--- src/rtl/apb_ctrl_pkg.sv ---
// Shared definitions for the APB master/arbiter slice.
//   apb_state_e : APB protocol phase of the master FSM
//   APB_ADDR_W  : default APB address width
//   APB_DATA_W  : default APB data width
package apb_ctrl_pkg;

    localparam int APB_ADDR_W = 3;
    localparam int APB_DATA_W = 8;

    typedef enum logic [1:0] {
        ST_IDLE   = 2'b00,
        ST_SETUP  = 2'b01,
        ST_ACCESS = 2'b10
    } apb_state_e;

endpackage

--- src/rtl/apb_master_arbiter_rr_arbiter.sv ---
// Combinational round-robin arbiter.
// Searches req starting at ptr, wrapping NUM_REQ-1 -> 0, and returns the
// first requester found.
//   req       : request vector
//   ptr       : highest-priority requester index for this search
//   grant     : one-hot grant (all zero when no request)
//   grant_idx : binary index of the granted requester
//   any       : at least one request present
module rr_arbiter
    import apb_ctrl_pkg::*;
#(
    parameter int NUM_REQ = 2,
    parameter int IDX_W   = $clog2(NUM_REQ)
) (
    input  logic [NUM_REQ-1:0] req,
    input  logic [IDX_W-1:0]   ptr,
    output logic [NUM_REQ-1:0] grant,
    output logic [IDX_W-1:0]   grant_idx,
    output logic               any
);

    always_comb begin
        int unsigned cand;
        grant     = '0;
        grant_idx = '0;
        any       = 1'b0;
        cand      = 0;
        for (int unsigned i = 0; i < NUM_REQ; i++) begin
            cand = (32'(ptr) + i) % NUM_REQ;
            if (!any && req[cand[IDX_W-1:0]]) begin
                any                      = 1'b1;
                grant[cand[IDX_W-1:0]]   = 1'b1;
                grant_idx                = cand[IDX_W-1:0];
            end
        end
    end

endmodule

--- src/rtl/apb_master_arbiter.sv ---
// APB master shared by NUM_REQ requesters with round-robin arbitration.
// Sequences IDLE -> SETUP -> ACCESS, waits on PREADY for at most TIMEOUT
// ACCESS cycles and returns read data or a timeout error to the owner.
//   PCLK, PRESET          : clock, synchronous active-high reset
//   req_valid/req_ready   : per-requester request / one-hot accept pulse
//   req_write/addr/wdata  : packed per-requester payload
//   rsp_valid/rdata/err   : one-hot completion pulse, read data, timeout flag
//   PSEL..PWDATA          : APB master outputs
//   PRDATA, PREADY        : APB slave responses
// Every output is a flop; the payload latch drives the APB bus directly.
module apb_master_arbiter
    import apb_ctrl_pkg::*;
#(
    parameter int NUM_REQ = 2,
    parameter int ADDR_W  = APB_ADDR_W,
    parameter int DATA_W  = APB_DATA_W,
    parameter int TIMEOUT = 16
) (
    input  logic                      PCLK,
    input  logic                      PRESET,
    input  logic [NUM_REQ-1:0]        req_valid,
    output logic [NUM_REQ-1:0]        req_ready,
    input  logic [NUM_REQ-1:0]        req_write,
    input  logic [NUM_REQ*ADDR_W-1:0] req_addr,
    input  logic [NUM_REQ*DATA_W-1:0] req_wdata,
    output logic [NUM_REQ-1:0]        rsp_valid,
    output logic [DATA_W-1:0]         rsp_rdata,
    output logic                      rsp_err,
    output logic                      PSEL,
    output logic                      PENABLE,
    output logic                      PWRITE,
    output logic [ADDR_W-1:0]         PADDR,
    output logic [DATA_W-1:0]         PWDATA,
    input  logic [DATA_W-1:0]         PRDATA,
    input  logic                      PREADY
);

    localparam int IDX_W = $clog2(NUM_REQ);
    localparam int CNT_W = $clog2(TIMEOUT);

    apb_state_e           state, state_n;
    logic [IDX_W-1:0]     ptr, ptr_n;
    logic [IDX_W-1:0]     owner, owner_n;
    logic [CNT_W-1:0]     cnt, cnt_n;
    logic                 lat_write, lat_write_n;
    logic [ADDR_W-1:0]    lat_addr, lat_addr_n;
    logic [DATA_W-1:0]    lat_wdata, lat_wdata_n;
    logic                 psel_q, psel_n;
    logic                 penable_q, penable_n;
    logic [NUM_REQ-1:0]   req_ready_q, req_ready_n;
    logic [NUM_REQ-1:0]   rsp_valid_q, rsp_valid_n;
    logic [DATA_W-1:0]    rsp_rdata_q, rsp_rdata_n;
    logic                 rsp_err_q, rsp_err_n;

    logic [NUM_REQ-1:0]   grant;
    logic [IDX_W-1:0]     grant_idx;
    logic                 grant_any;

    rr_arbiter #(
        .NUM_REQ (NUM_REQ),
        .IDX_W   (IDX_W)
    ) u_rr (
        .req       (req_valid),
        .ptr       (ptr),
        .grant     (grant),
        .grant_idx (grant_idx),
        .any       (grant_any)
    );

    // Output flops are loaded with the values belonging to the next state,
    // so PSEL/PENABLE/req_ready/rsp_* appear in the same cycle as that state.
    always_comb begin
        state_n     = state;
        ptr_n       = ptr;
        owner_n     = owner;
        cnt_n       = cnt;
        lat_write_n = lat_write;
        lat_addr_n  = lat_addr;
        lat_wdata_n = lat_wdata;
        psel_n      = 1'b0;
        penable_n   = 1'b0;
        req_ready_n = '0;
        rsp_valid_n = '0;
        rsp_rdata_n = '0;
        rsp_err_n   = 1'b0;

        case (state)
            ST_IDLE: begin
                if (grant_any) begin
                    state_n     = ST_SETUP;
                    owner_n     = grant_idx;
                    ptr_n       = (grant_idx == IDX_W'(NUM_REQ - 1)) ? '0
                                                                     : grant_idx + IDX_W'(1);
                    lat_write_n = req_write[grant_idx];
                    lat_addr_n  = req_addr[32'(grant_idx) * ADDR_W +: ADDR_W];
                    lat_wdata_n = req_wdata[32'(grant_idx) * DATA_W +: DATA_W];
                    req_ready_n = grant;
                    psel_n      = 1'b1;
                    cnt_n       = '0;
                end
            end

            ST_SETUP: begin
                state_n   = ST_ACCESS;
                psel_n    = 1'b1;
                penable_n = 1'b1;
            end

            ST_ACCESS: begin
                if (PREADY) begin
                    state_n            = ST_IDLE;
                    rsp_valid_n[owner] = 1'b1;
                    rsp_rdata_n        = lat_write ? '0 : PRDATA;
                end else if (cnt == CNT_W'(TIMEOUT - 1)) begin
                    state_n            = ST_IDLE;
                    rsp_valid_n[owner] = 1'b1;
                    rsp_err_n          = 1'b1;
                end else begin
                    cnt_n     = cnt + CNT_W'(1);
                    psel_n    = 1'b1;
                    penable_n = 1'b1;
                end
            end

            default: state_n = ST_IDLE;
        endcase
    end

    always_ff @(posedge PCLK) begin
        if (PRESET) begin
            state       <= ST_IDLE;
            ptr         <= '0;
            owner       <= '0;
            cnt         <= '0;
            lat_write   <= 1'b0;
            lat_addr    <= '0;
            lat_wdata   <= '0;
            psel_q      <= 1'b0;
            penable_q   <= 1'b0;
            req_ready_q <= '0;
            rsp_valid_q <= '0;
            rsp_rdata_q <= '0;
            rsp_err_q   <= 1'b0;
        end else begin
            state       <= state_n;
            ptr         <= ptr_n;
            owner       <= owner_n;
            cnt         <= cnt_n;
            lat_write   <= lat_write_n;
            lat_addr    <= lat_addr_n;
            lat_wdata   <= lat_wdata_n;
            psel_q      <= psel_n;
            penable_q   <= penable_n;
            req_ready_q <= req_ready_n;
            rsp_valid_q <= rsp_valid_n;
            rsp_rdata_q <= rsp_rdata_n;
            rsp_err_q   <= rsp_err_n;
        end
    end

    assign PSEL      = psel_q;
    assign PENABLE   = penable_q;
    assign PWRITE    = lat_write;
    assign PADDR     = lat_addr;
    assign PWDATA    = lat_wdata;
    assign req_ready = req_ready_q;
    assign rsp_valid = rsp_valid_q;
    assign rsp_rdata = rsp_rdata_q;
    assign rsp_err   = rsp_err_q;

endmodule

--- config.mk ---
export PLATFORM = asap7
export DESIGN_NAME = apb_master_arbiter
export DESIGN_NICKNAME = d
export VERILOG_FILES = /design/src/rtl/apb_ctrl_pkg.sv /design/src/rtl/apb_master_arbiter_rr_arbiter.sv /design/src/rtl/apb_master_arbiter.sv
export SDC_FILE = /design/constraint.sdc
export NUM_CORES = 1
export LEC_CHECK = 0
export ABC_CLOCK_PERIOD_IN_PS = 440
export BUFFER_PORTS_ARGS = -buffer_cell BUFx4_ASAP7_75t_R
export CORE_MARGIN = 1
export CORE_UTILIZATION = 50
export CORNER = WC
export DETAILED_ROUTE_END_ITERATION = 8
export PLACE_DENSITY = 0.82
export SLEW_MARGIN = 20
export SYNTH_ARGS = -nofsm -noshare
export SYNTH_HDL_FRONTEND = slang
export SYNTH_SLANG_ARGS = --single-unit
--- constraint.sdc ---
# times in ps, capacitances in fF
create_clock -name PCLK -period 440 [get_ports PCLK]
set_clock_uncertainty 20 [all_clocks]
set_input_delay 22 -clock PCLK [delete_from_list [all_inputs] [get_ports PCLK]]
set_output_delay 22 -clock PCLK [all_outputs]
set_load 2 [all_outputs]
### After elaboration in Yosys (flattened, before gate mapping)

Cells that the tools add are included.

| storage, ports and cells | value |
|---|---|
| bits of input ports | 37 |
| RAM bits | 0 |
| bits in read-only memories | 0 |
| bits in latches | 0 |
| memories kept | 0 |
| register bits | 35 |
| output and inout port bits | 27 |
| logic and storage cells | 87 |

| operators by class | value |
|---|---|
| mux-type cells | 35 |
| div/mod/pow operators | 0 |
| equality and inequality tests | 7 |
| reduce and logical (&&, ||, !) cells | 14 |
| $add $sub $neg | 3 |
| bitwise gates (word level) | 5 |
| shifts and indexed selects | 2 |
| magnitude comparators | 7 |
| multipliers | 1 |

Operators by type and width:

| kind | count |
|---|---|
| $mux 1 | 18 |
| $shiftx 16x5->8 | 1 |
| $mux 2 | 7 |
| $mux 4 | 3 |
| $lt 1x2->1 const B | 4 |
| $pmux 4 s2 | 1 |
| $ne 2x2->1 const B | 3 |
| $pmux 2 s3 | 1 |
| $reduce_or 3->1 | 2 |
| $shiftx 6x4->3 | 1 |
| $add 4x1->4 const B | 1 |
| $eq 4x4->1 const B | 1 |
| $logic_and 1x1->1 | 4 |
| $not 1->1 | 4 |
| $reduce_and 2->1 | 2 |
| $reduce_and 4->1 | 1 |
| $reduce_or 4->1 | 1 |
| $demux 1 s1 | 3 |
| $ge 1x1->1 const B | 3 |
| $mul 1x2->3 const B | 1 |
| $ne 3x3->1 const B | 1 |
| $pmux 1 s3 | 1 |
| $add 1x1->1 const B | 2 |
| $eq 2x1->1 const B | 1 |
| 7 further kinds | 7 |

### Logic depth before layout (Yosys ltp)

Gate-level depths: netlist (run 1).

| logic depth | value |
|---|---|
| depth in word-level cells | 8 |
| gate-level depth with buffers | 6 |
| depth with buffers taken out | 4 |

### Hierarchy

From an unflattened synthesis (run 1), not the netlist that was laid out.

| unflattened totals | value |
|---|---|
| cells, all modules | 182 |
| area total of the unflattened synthesis | 22.759 sq um |

By module, submodules not included:

| module | cells each | sequential area each (sq um) | area an instance (sq um) | times used |
|---|---|---|---|---|
| apb_master_arbiter | 177 | 10.206 | 22.293 | 1 |
| rr_arbiter | 5 | 0.000 | 0.467 | 1 |

### Least setup slack after synthesis (run 1)

Ideal clock, no wire load.

| path | value |
|---|---|
| path type | flip-flop to flip-flop |
| start point | reg state[1] |
| end point | reg lat_write (netlist: PWRITE) |
| stages on the path, launching flop included | 7 |
| data required time | 392.2 ps |
| data arrival time | 308.5 ps |
| clock period less this slack | 356.3 ps |
| path buffers | 2 |
| setup slack | 83.7 ps |
| library setup time | 27.8 ps |
| cells stage by stage | DFFHQNx1 -> OA211x2 -> BUFx6f -> BUFx12f -> NOR2x1 -> AO221x1 -> AND2x4 |

| on the way | value |
|---|---|
| word-level cells in the longest chain between the ends | 2 |

RTL lines:

| element | RTL line | RTL |
|---|---|---|
| start: declaration | apb_master_arbiter.sv:41 | `apb_state_e state, state_n;` |
| start signal: assignment | apb_master_arbiter.sv:145 | `state <= state_n;` |
| $logic_not 2->1 | apb_master_arbiter.sv:87 | `case (state)` |
| $reduce_and 2->1 (no source line) | n/a |  |
| end signal: assignment | apb_master_arbiter.sv:149 | `lat_write <= lat_write_n;` |
| end: declaration | apb_master_arbiter.sv:45 | `logic lat_write, lat_write_n;` |

Every way passes these cells.
A chain may end at the register's enable or synchronous reset.

### Worst setup path in the final report (run 1)

| path | value |
|---|---|
| start point | reg state[1] |
| end point | reg lat_addr[0] (netlist: PADDR[0]) |

| on the way | value |
|---|---|
| word-level cells in the longest chain between the ends | 2 |

RTL lines:

| element | RTL line | RTL |
|---|---|---|
| $logic_not 2->1 | apb_master_arbiter.sv:87 |  |
| $reduce_and 2->1 (no source line) | n/a |  |
| end signal: assignment | apb_master_arbiter.sv:150 | `lat_addr <= lat_addr_n;` |
| end: declaration | apb_master_arbiter.sv:46 | `logic [ADDR_W-1:0] lat_addr, lat_addr_n;` |

Every way passes these cells.

==> flow_summary.json, run 1 <==
{
  "outcome": "finished clean",
  "max_cap_viol_count": 0,
  "chipWidth_um": 8.66,
  "fin_util": 0.783,
  "hold_end": "PWDATA[0]$_SDFFE_PP0P_",
  "antenna_cells": 0,
  "seq_area_frac_synth": 0.461,
  "fp-row-count": 24,
  "synth_most_common_cell": "INVx1",
  "syn_inst": 164,
  "max_stage_delay_ps": 112,
  "first_pass_iters": 4,
  "ff2ff_path_depth": 5,
  "worst_hold_path_type": "input pin to register",
  "fin_cells": 325,
  "numCtsBuffers": 5,
  "die_h_um": 8.66,
  "io_buffers": 63,
  "grt_pass1_wl_um": 768,
  "yosys.area.top_type": "DFFHQNx1",
  "insertion_delay_ps": 76,
  "required_ps": 478,
  "synthDistinctLibCells": 23,
  "tritoncts": "done",
  "peakVddDrop_mv": 1.64,
  "max_slew_margin": 0.566,
  "hold_start": "req_wdata[8]",
  "wirelength_um": 471,
  "clock_path_buffers": 2,
  "p_int_mw": 0.127,
  "grt_usage": 0.0817,
  "worst_pin_slew_ps": 139,
  "power.density_nw_per_um2": 5130,
  "remaining_drc_errors": 0,
  "num_io_pins": 64,
  "r2r-start": "state[1]$_SDFFE_PP0P_",
  "rsz0062_at_grt": "false",
  "hold_violations": 0,
  "clkTransAtPathRegs_ps": 46,
  "finalSetupTns_ps": 0,
  "worstSetupStartpointType": "register",
  "total_power_mw": 0.171,
  "slew_viol_final": 0,
  "synth-seq-cells": 35,
  "p_clk_frac": 0.248,
  "path_cells": "AND2x4 -> AND3x1 -> AO221x1 -> BUFx2 -> AND2x4",
  "clock.fmax_ghz": 2.48,
  "ant_nets": 0,
  "synth_warnings": 1,
  "cp_max_fo": 13,
  "drt_iter0_markers": 63,
  "gp_congestion": 0.500,
  "grt_max_degree": 18,
  "grt_overflow_total": 0,
  "drive_gt1_frac": 0.563,
  "synthFlopType": "DFFHQNx1",
  "cpMaxStageDelayCell": "DFFHQNx1",
  "die_area_um2": 74.9,
  "switching_power_mw": 0.0436,
  "dp_cells": 267,
  "seqPwrFrac": 0.486,
  "synth_area_leaders": "DFFHQNx1, INVx1, NOR2x1, AND2x4, AO221x1",
  "cts_sinks": 35,
  "setup_viol": 0,
  "core_um2": 42.7,
  "rrSetupSlack_ps": 36,
  "hpwl_um": 309,
  "vias": 1783,
  "crit_arrival_ps": 442,
  "root_buffer": "BUFx2",
  "p_leak_nw": 469,
  "worstSetupEndpointType": "register",
  "ctsResizeCount": 0,
  "syn_area_um2": 22.1,
  "crit_type": "register to register",
  "period_minus_slack_ps": 404,
  "min_path_cells": 3,
  "hold_ws_ps": 6.29,
  "syn_to_final_growth_pct": 51.0,
  "vias_per_cell": 5.49,
  "start_util": 0.519,
  "crit_path_frequent_cell": "AND2x4",
  "synthArstFlopShare": 0,
  "fin_crit_sh": 0.917,
  "grt_pass1_vias": 1729,
  "synth_common_cells": "INVx1, DFFHQNx1, NOR2x1, AND2x2",
  "final_nets": 314,
  "syn_avg_cell_area_um2": 0.135,
  "path_delay_family": "simple AND/OR/NAND/NOR gates",
  "synth_nets": 201,
  "wl_per_cell_um": 1.45,
  "synth_top_area_frac": 0.461,
  "p_comb_frac": 0.266,
  "cts-htree-levels": 2,
  "r2r_end": "PADDR[0]$_SDFFE_PP0P_",
  "power_switching_share": 0.254,
  "cp_num_buf_inv": 1
}
how the worst max path moves through the flow:
stage | endpoint | depth (start not counted) | startpoint
2_1_floorplan | PWRITE$_SDFFE_PP0P_ | 6 | state[1]$_SDFFE_PP0P_
3_3_place_gp | PWDATA[1]$_SDFFE_PP0P_ | 4 | state[1]$_SDFFE_PP0P_
3_5_place_dp | PWDATA[2]$_SDFFE_PP0P_ | 4 | state[1]$_SDFFE_PP0P_
4_1_cts | PWDATA[4]$_SDFFE_PP0P_ | 5 | state[1]$_SDFFE_PP0P_
5_1_grt | PADDR[0]$_SDFFE_PP0P_ | 5 | state[1]$_SDFFE_PP0P_
6_report | PADDR[0]$_SDFFE_PP0P_ | 5 | state[1]$_SDFFE_PP0P_
registers in the layout (all words and copies together), names as in the netlist:
register   cells
state          2
PWRITE         1
req_ready      2
cnt            4
owner          1
rsp_valid      2
PENABLE        1
PSEL           1
rsp_err        1
PWDATA         8
PADDR          3
rsp_rdata      8
ptr            1
layout by cell type, fill, tap and decap left out:
master    netlist  layout
OR3x1           2       2
AND2x2         13      13
INVx1          37      37
AO21x1          1       1
BUFx4f          0       1
AOI211x1        3       3
BUFx2           5      57
DFFHQNx1       35      35
BUFx10          0       1
AO32x1          2       2
AO221x2         3       3
AND3x1          7       7
OA211x2         5       5
AND2x4         10      10
OAI21x1         1       1
AND4x2          1       1
NOR2x1         18      18
AOI21x1         2       2
BUFx4           0      63
OR4x1           2       2
AO221x1        10      10
NAND2x1         1       1
OR4x2           2       2
final cells by class:
class | count | area (µm²)
inverter | 37 | 1.62
timing repair buffer | 115 | 10.2
sequential | 35 | 10.2
clock buffer | 7 | 0.685
fill | 194 | 9.24
multi-input combinational | 83 | 9.32
tap | 48 | 1.40
power by group through the flow:
stage | Combinational, mW | Sequential (mW) | Clock, mW
global placement | 0.0364 | 0.0864 | 0
detailed placement | 0.0366 | 0.0864 | 0
finish | 0.0456 | 0.0833 | 0.0426
floorplan | 0.0253 | 0.0860 | 0
global route | 0.0476 | 0.0835 | 0.0457
CTS | 0.0444 | 0.0833 | 0.0431
through the flow:
step           setup slack [ps]  area [µm²]
6_report                   36.4        33.4
5_1_grt                    24.6        33.4
4_1_cts                    44.1        33.0
3_5_place_dp               65.8        29.0
3_3_place_gp               70.6        29.0
2_1_floorplan              83.7        22.1
routing by layer:
layer,global-route usage,wire [µm],vias to the layer above
M7,0,0,-
M6,0,0,0
M5,0.0462,38,0
M4,0.0365,46,43
M3,0.154,215,115
M2,0.165,171,871
M1,-,-,754
timing repair:
action,4_1_cts,5_1_grt
hold buffers,45,6
endpoints found under the hold margin,31,5
setup buffers,0,0
cells by family (layout without fill, tap and decap cells):
| logic type | Yosys count | in the layout | synth area share |
|---|---|---|---|
| simple gates | 56 | 56 | 0.253 |
| compound gates | 27 | 27 | 0.168 |
| flops | 35 | 35 | 0.461 |
| buf+inv | 46 | 159 | 0.118 |
worst reg2reg max path, stage delays in order, from the launching register on:
cell	delay, ps
DFFHQNx1	112
AND2x4	45
AND3x1	86
AO221x1	67
BUFx2	31
AND2x4	26
Note: power is estimated with default switching activity, not from simulation.
==> run 2: changes to the inputs <==
- ABC_CLOCK_PERIOD_IN_PS: 440 -> 360
- CORE_UTILIZATION: 50 -> 45
- PLACE_DENSITY: 0.82 -> 0.78
- clock period: 440 -> 360 ps (I/O delays scaled with it)
==> flow_summary.json, run 2 (synthesis gave the netlist of run 1 again) <==
{
  "p_leak_nw": 487,
  "first_pass_iters": 4,
  "numCtsBuffers": 5,
  "switching_power_mw": 0.0576,
  "wirelength_um": 491,
  "gp_congestion": 0.510,
  "setup_viol": 0,
  "p_comb_frac": 0.267,
  "insertion_delay_ps": 79,
  "clock.fmax_ghz": 2.88,
  "hold_violations": 0,
  "fillCellCount": 215,
  "cts_sinks": 35,
  "vias_per_cell": 5.48,
  "slew_viol_final": 0,
  "num_io_pins": 64,
  "max_slew_margin": 0.738,
  "final_nets": 326,
  "cts-htree-levels": 2,
  "grt_pass1_vias": 1835,
  "period_minus_slack_ps": 347,
  "ant_nets": 0,
  "vias": 1864,
  "seqPwrFrac": 0.476,
  "chipWidth_um": 9.02,
  "grt_overflow_total": 0,
  "final_common_cell": "BUFx2",
  "syn_to_final_growth_pct": 56.5,
  "total_power_mw": 0.213,
  "remaining_drc_errors": 0,
  "hpwl_um": 323,
  "worst_pin_slew_ps": 83.8,
  "cp_max_fo": 13,
  "power.density_nw_per_um2": 6150,
  "worstSetupEndpointType": "register",
  "p_clk_frac": 0.256,
  "grt_pass1_wl_um": 800,
  "rsz0062_at_grt": "false",
  "io_buffers": 63,
  "wl_per_cell_um": 1.44,
  "layout_common_cells": "BUFx2, BUFx4, INVx1",
  "drt_iter0_markers": 46,
  "crit_type": "register to register",
  "outcome": "finished clean",
  "clock_path_buffers": 2,
  "worst_hold_path_type": "input pin to register",
  "die_h_um": 9.02,
  "worstSetupStartpointType": "register",
  "grt_max_degree": 18,
  "power_switching_share": 0.270,
  "fin_crit_sh": 0.963,
  "placed_area_um2": 29.8,
  "drive_gt1_frac": 0.586,
  "fp-row-count": 25,
  "clkTransAtPathRegs_ps": 54,
  "design_area_um2": 34.7,
  "root_buffer": "BUFx2",
  "crit_arrival_ps": 384,
  "start_util": 0.471,
  "p_int_mw": 0.155,
  "antenna_cells": 0,
  "finalSetupTns_ps": 0,
  "grt_usage": 0.0788,
  "required_ps": 398,
  "tritoncts": "done",
  "core_um2": 47.0,
  "peakVddDrop_mv": 1.74,
  "max_cap_viol_count": 0,
  "die_area_um2": 81.3
}
-- run 2: critical path, cell delays in order (launching register included) --
cell and delay, ps:
DFFHQNx1 107, NAND2x1 37, AND3x2 73, AO221x1 57
AND2x4 30
-- run 2: cell type report --
type                    count  area, µm²  share of cell area
clock inverters             2      0.175             0.00505
repair buffers            126       11.2               0.323
clock buffers               6      0.569              0.0164
well taps                  50       1.46              0.0421
multi-input cells          84       9.45               0.273
flip-flops and latches     35       10.2               0.294
inverters                  37       1.62              0.0467
-- run 2: path summary, 6_finish.rpt --
check                                       from                 endpoint  slack [ps]  cells after the start
worst max-delay path            ptr$_SDFFE_PP0P_   PWDATA[5]$_SDFFE_PP0P_          13                      4
worst min-delay path                req_valid[1]  req_ready[1]$_SDFF_PP0_           6                      4
worst max register to register  ptr$_SDFFE_PP0P_   PWDATA[5]$_SDFFE_PP0P_          13                      4
worst min register to register  ptr$_SDFFE_PP0P_         ptr$_SDFFE_PP0P_          82                      1
-- run 2: metrics by stage --
step / worst slack (ps) / util / hold slack, ps / cells
finish: 13.3 / 0.737 / 5.61 / 340
global route: 1.21 / 0.737 / 1.34 / 340
CTS: 6.11 / 0.733 / 3.26 / 338
detailed placement: 1.50 / 0.633 / 44.1 / 276
global placement: 6.97 / 0.633 / 43.3 / 276
floorplan: 3.69 / - / 0.857 / 164
-- run 2: power by group through the flow --
stage               clock, mW  sequential, mW  combinational (mW)
detailed placement          0           0.105              0.0475
finish                 0.0546           0.102              0.0570
global placement            0           0.105              0.0473
CTS                    0.0555           0.101              0.0559
floorplan                   0           0.105              0.0309
global route           0.0579           0.102              0.0594
-- run 2: repair_timing --
action / 4_1_cts / 5_1_grt
gates cloned: 0 / 1
setup buffers: 0 / 1
endpoints found under the hold margin: 34 / 0
gates resized for setup: 1 / 0
pin swaps: 0 / 2
hold buffers: 54 / 0
endpoints found under the setup margin: 12 / 11
-- run 2: layer usage --
layer | GRT usage | wire (µm)
M5 | 0.0322 | 26
M2 | 0.160 | 172
M3 | 0.160 | 238
M4 | 0.0318 | 54
M6 | 0 | 0
M7 | 0 | 0
==> run 3: changes to the inputs <==
- ABC_AREA: default -> 1
- CORE_UTILIZATION: 45 -> 46
- CTS_CLUSTER_DIAMETER: default -> 20
==> flow_summary.json, run 3 <==
{
  "seqPwrFrac": 0.469,
  "crit_type": "register to register",
  "switching_power_mw": 0.0591,
  "antenna_cells": 0,
  "clock.fmax_ghz": 2.93,
  "final_common_cell": "BUFx4",
  "postCtsSetupRepairBufs": 0,
  "p_clk_frac": 0.257,
  "tritoncts": "done",
  "grt_pass1_vias": 1941,
  "final_nets": 354,
  "p_comb_frac": 0.274,
  "syn_area_um2": 24.2,
  "syn_to_final_growth_pct": 50.1,
  "total_power_mw": 0.213,
  "required_ps": 393,
  "num_io_pins": 64,
  "worst_pin_slew_ps": 131,
  "p_int_mw": 0.154,
  "multi_input_area_um2": 11.3,
  "seq_area_um2": 10.2,
  "syn_inst": 198,
  "max_slew_margin": 0.590,
  "synthSimpleGateAreaFrac": 0.261,
  "outcome": "finished clean",
  "synth_nets": 235,
  "worstSetupStartpointType": "register",
  "insertion_delay_ps": 77,
  "synthDistinctLibCells": 20,
  "synth_common_cells": "INVx1, DFFHQNx1, AND2x2, AOI21x1, NAND2x1",
  "clkTransAtPathRegs_ps": 52,
  "seq_area_frac_synth": 0.422,
  "rsz0062_at_grt": "false",
  "chipWidth_um": 9.25,
  "yosys.area.top_type": "DFFHQNx1",
  "p_leak_nw": 491,
  "cts-htree-levels": 2,
  "max_stage_delay_ps": 101,
  "syn_avg_cell_area_um2": 0.122,
  "peakVddDrop_mv": 2.03,
  "hpwl_um": 334,
  "crit_path_frequent_cell": "AOI21x1",
  "synth_top_area_frac": 0.422,
  "root_buffer": "BUFx2",
  "synth_area_leaders": "DFFHQNx1, AOI21x1, AND2x2, OAI21x1, INVx1",
  "io_buffers": 63,
  "power.density_nw_per_um2": 5870,
  "setup_viol": 0,
  "gp_congestion": 0.511,
  "cp_max_fo": 9,
  "grt_usage": 0.0731,
  "power_switching_share": 0.277,
  "wl_per_cell_um": 1.30,
  "clock_path_buffers": 2,
  "wirelength_um": 480,
  "crit_arrival_ps": 374,
  "numCtsBuffers": 5,
  "vias_per_cell": 5.14,
  "fin_crit_sh": 0.947,
  "synth_most_common_cell": "INVx1",
  "layout_common_cells": "BUFx4, BUFx2, INVx1",
  "core_um2": 50.4,
  "synthFlopType": "DFFHQNx1",
  "slew_viol_final": 0,
  "hold_violations": 0,
  "synth-seq-cells": 35,
  "synth_xor_area_frac": 0,
  "die_h_um": 9.25,
  "worstSetupEndpointType": "register",
  "fp-row-count": 26,
  "synth_compound_area_frac": 0.205,
  "remaining_drc_errors": 0,
  "grt_max_degree": 14,
  "first_pass_iters": 3,
  "ant_nets": 0,
  "cts_sinks": 35,
  "worst_hold_path_type": "input pin to register",
  "grt_overflow_total": 0,
  "die_area_um2": 85.6,
  "synth_fa_ha_area_frac": 0,
  "grt_pass1_wl_um": 808,
  "period_minus_slack_ps": 341,
  "path_cells": "NAND2x1 -> AOI21x1 -> BUFx3 -> OAI21x1 -> AOI21x1",
  "synth_warnings": 1,
  "synthArstFlopShare": 0,
  "cpMaxStageDelayCell": "DFFHQNx1",
  "drt_iter0_markers": 28,
  "max_cap_viol_count": 0,
  "vias": 1901,
  "fillCellCount": 273,
  "synth_comb_area_leader": "simple AND/OR/NAND/NOR gates",
  "drive_gt1_frac": 0.525,
  "start_util": 0.480,
  "finalSetupTns_ps": 0
}
## run 3: worst paths after layout
check	from	to	slack (ps)	cells past startpoint
setup / recovery	state[0]$_SDFFE_PP0P_	PWDATA[4]$_SDFFE_PP0P_	19	5
hold / removal	PRDATA[5]	rsp_rdata[5]$_SDFF_PP0_	4	4
setup reg to reg	state[0]$_SDFFE_PP0P_	PWDATA[4]$_SDFFE_PP0P_	19	5
hold reg to reg	cnt[3]$_SDFFE_PP0P_	cnt[3]$_SDFFE_PP0P_	63	1
## run 3: what timing repair did
item / 4_1_cts / 5_1_grt
resized for setup: 0 / 1
endpoints found under the hold margin: 33 / 4
endpoints found under the setup margin: 0 / 4
hold buffers: 48 / 4
## run 3: cell families after synthesis
group | count (synthesis)
AOI/OAI and AO/OA | 43
buffers and inverters | 50
DFF | 35
and+or+nand+nor | 70
## run 3: cell type report
cell class                      count  area share
Timing Repair Buffer              121       0.295
Clock buffer                        7      0.0189
Tap cell                           52      0.0417
Sequential cell                    35       0.281
Clock inverter                      1     0.00201
Multi-Input combinational cell    113       0.311
Inverter                           41      0.0506
## run 3: power by group through the flow
stage	registers [mW]	clock network [mW]	logic [mW]
floorplan	0.103	0	0.0347
global placement	0.104	0	0.0509
detailed placement	0.104	0	0.0510
CTS	0.0999	0.0556	0.0581
global route	0.100	0.0581	0.0616
finish	0.0999	0.0548	0.0585
## run 3: through the flow
step / hold slack, ps / util / setup slack, ps / instances / cell area (µm²)
3_3_place_gp: 39.5 / 0.630 / 29.5 / 310 / 31.8
4_1_cts: 2.44 / 0.715 / 12.2 / 366 / 36.0
3_5_place_dp: 39.8 / 0.630 / 23.4 / 310 / 31.8
6_report: 4.08 / 0.721 / 19.1 / 370 / 36.3
5_1_grt: 0.282 / 0.721 / 2.33 / 370 / 36.3
2_1_floorplan: 2.91 / - / 44.8 / 198 / 24.2
## run 3: per-layer routing
metal / part of all wire / global-route usage / wire, µm / vias up
M1: - / - / - / 845
M2: 0.36 / 0.135 / 173 / 927
M3: 0.48 / 0.147 / 229 / 96
M4: 0.098 / 0.0378 / 47 / 33
M5: 0.063 / 0.0380 / 30 / 0
M6: 0 / 0 / 0 / 0
M7: 0 / 0 / 0 / -
## run 3: critical path: cells and delay by family (launching register included)
kind	cells	cell delay, ps
simple gates	1	23
flops	1	101
compound gates	3	101
buf+inv	1	69
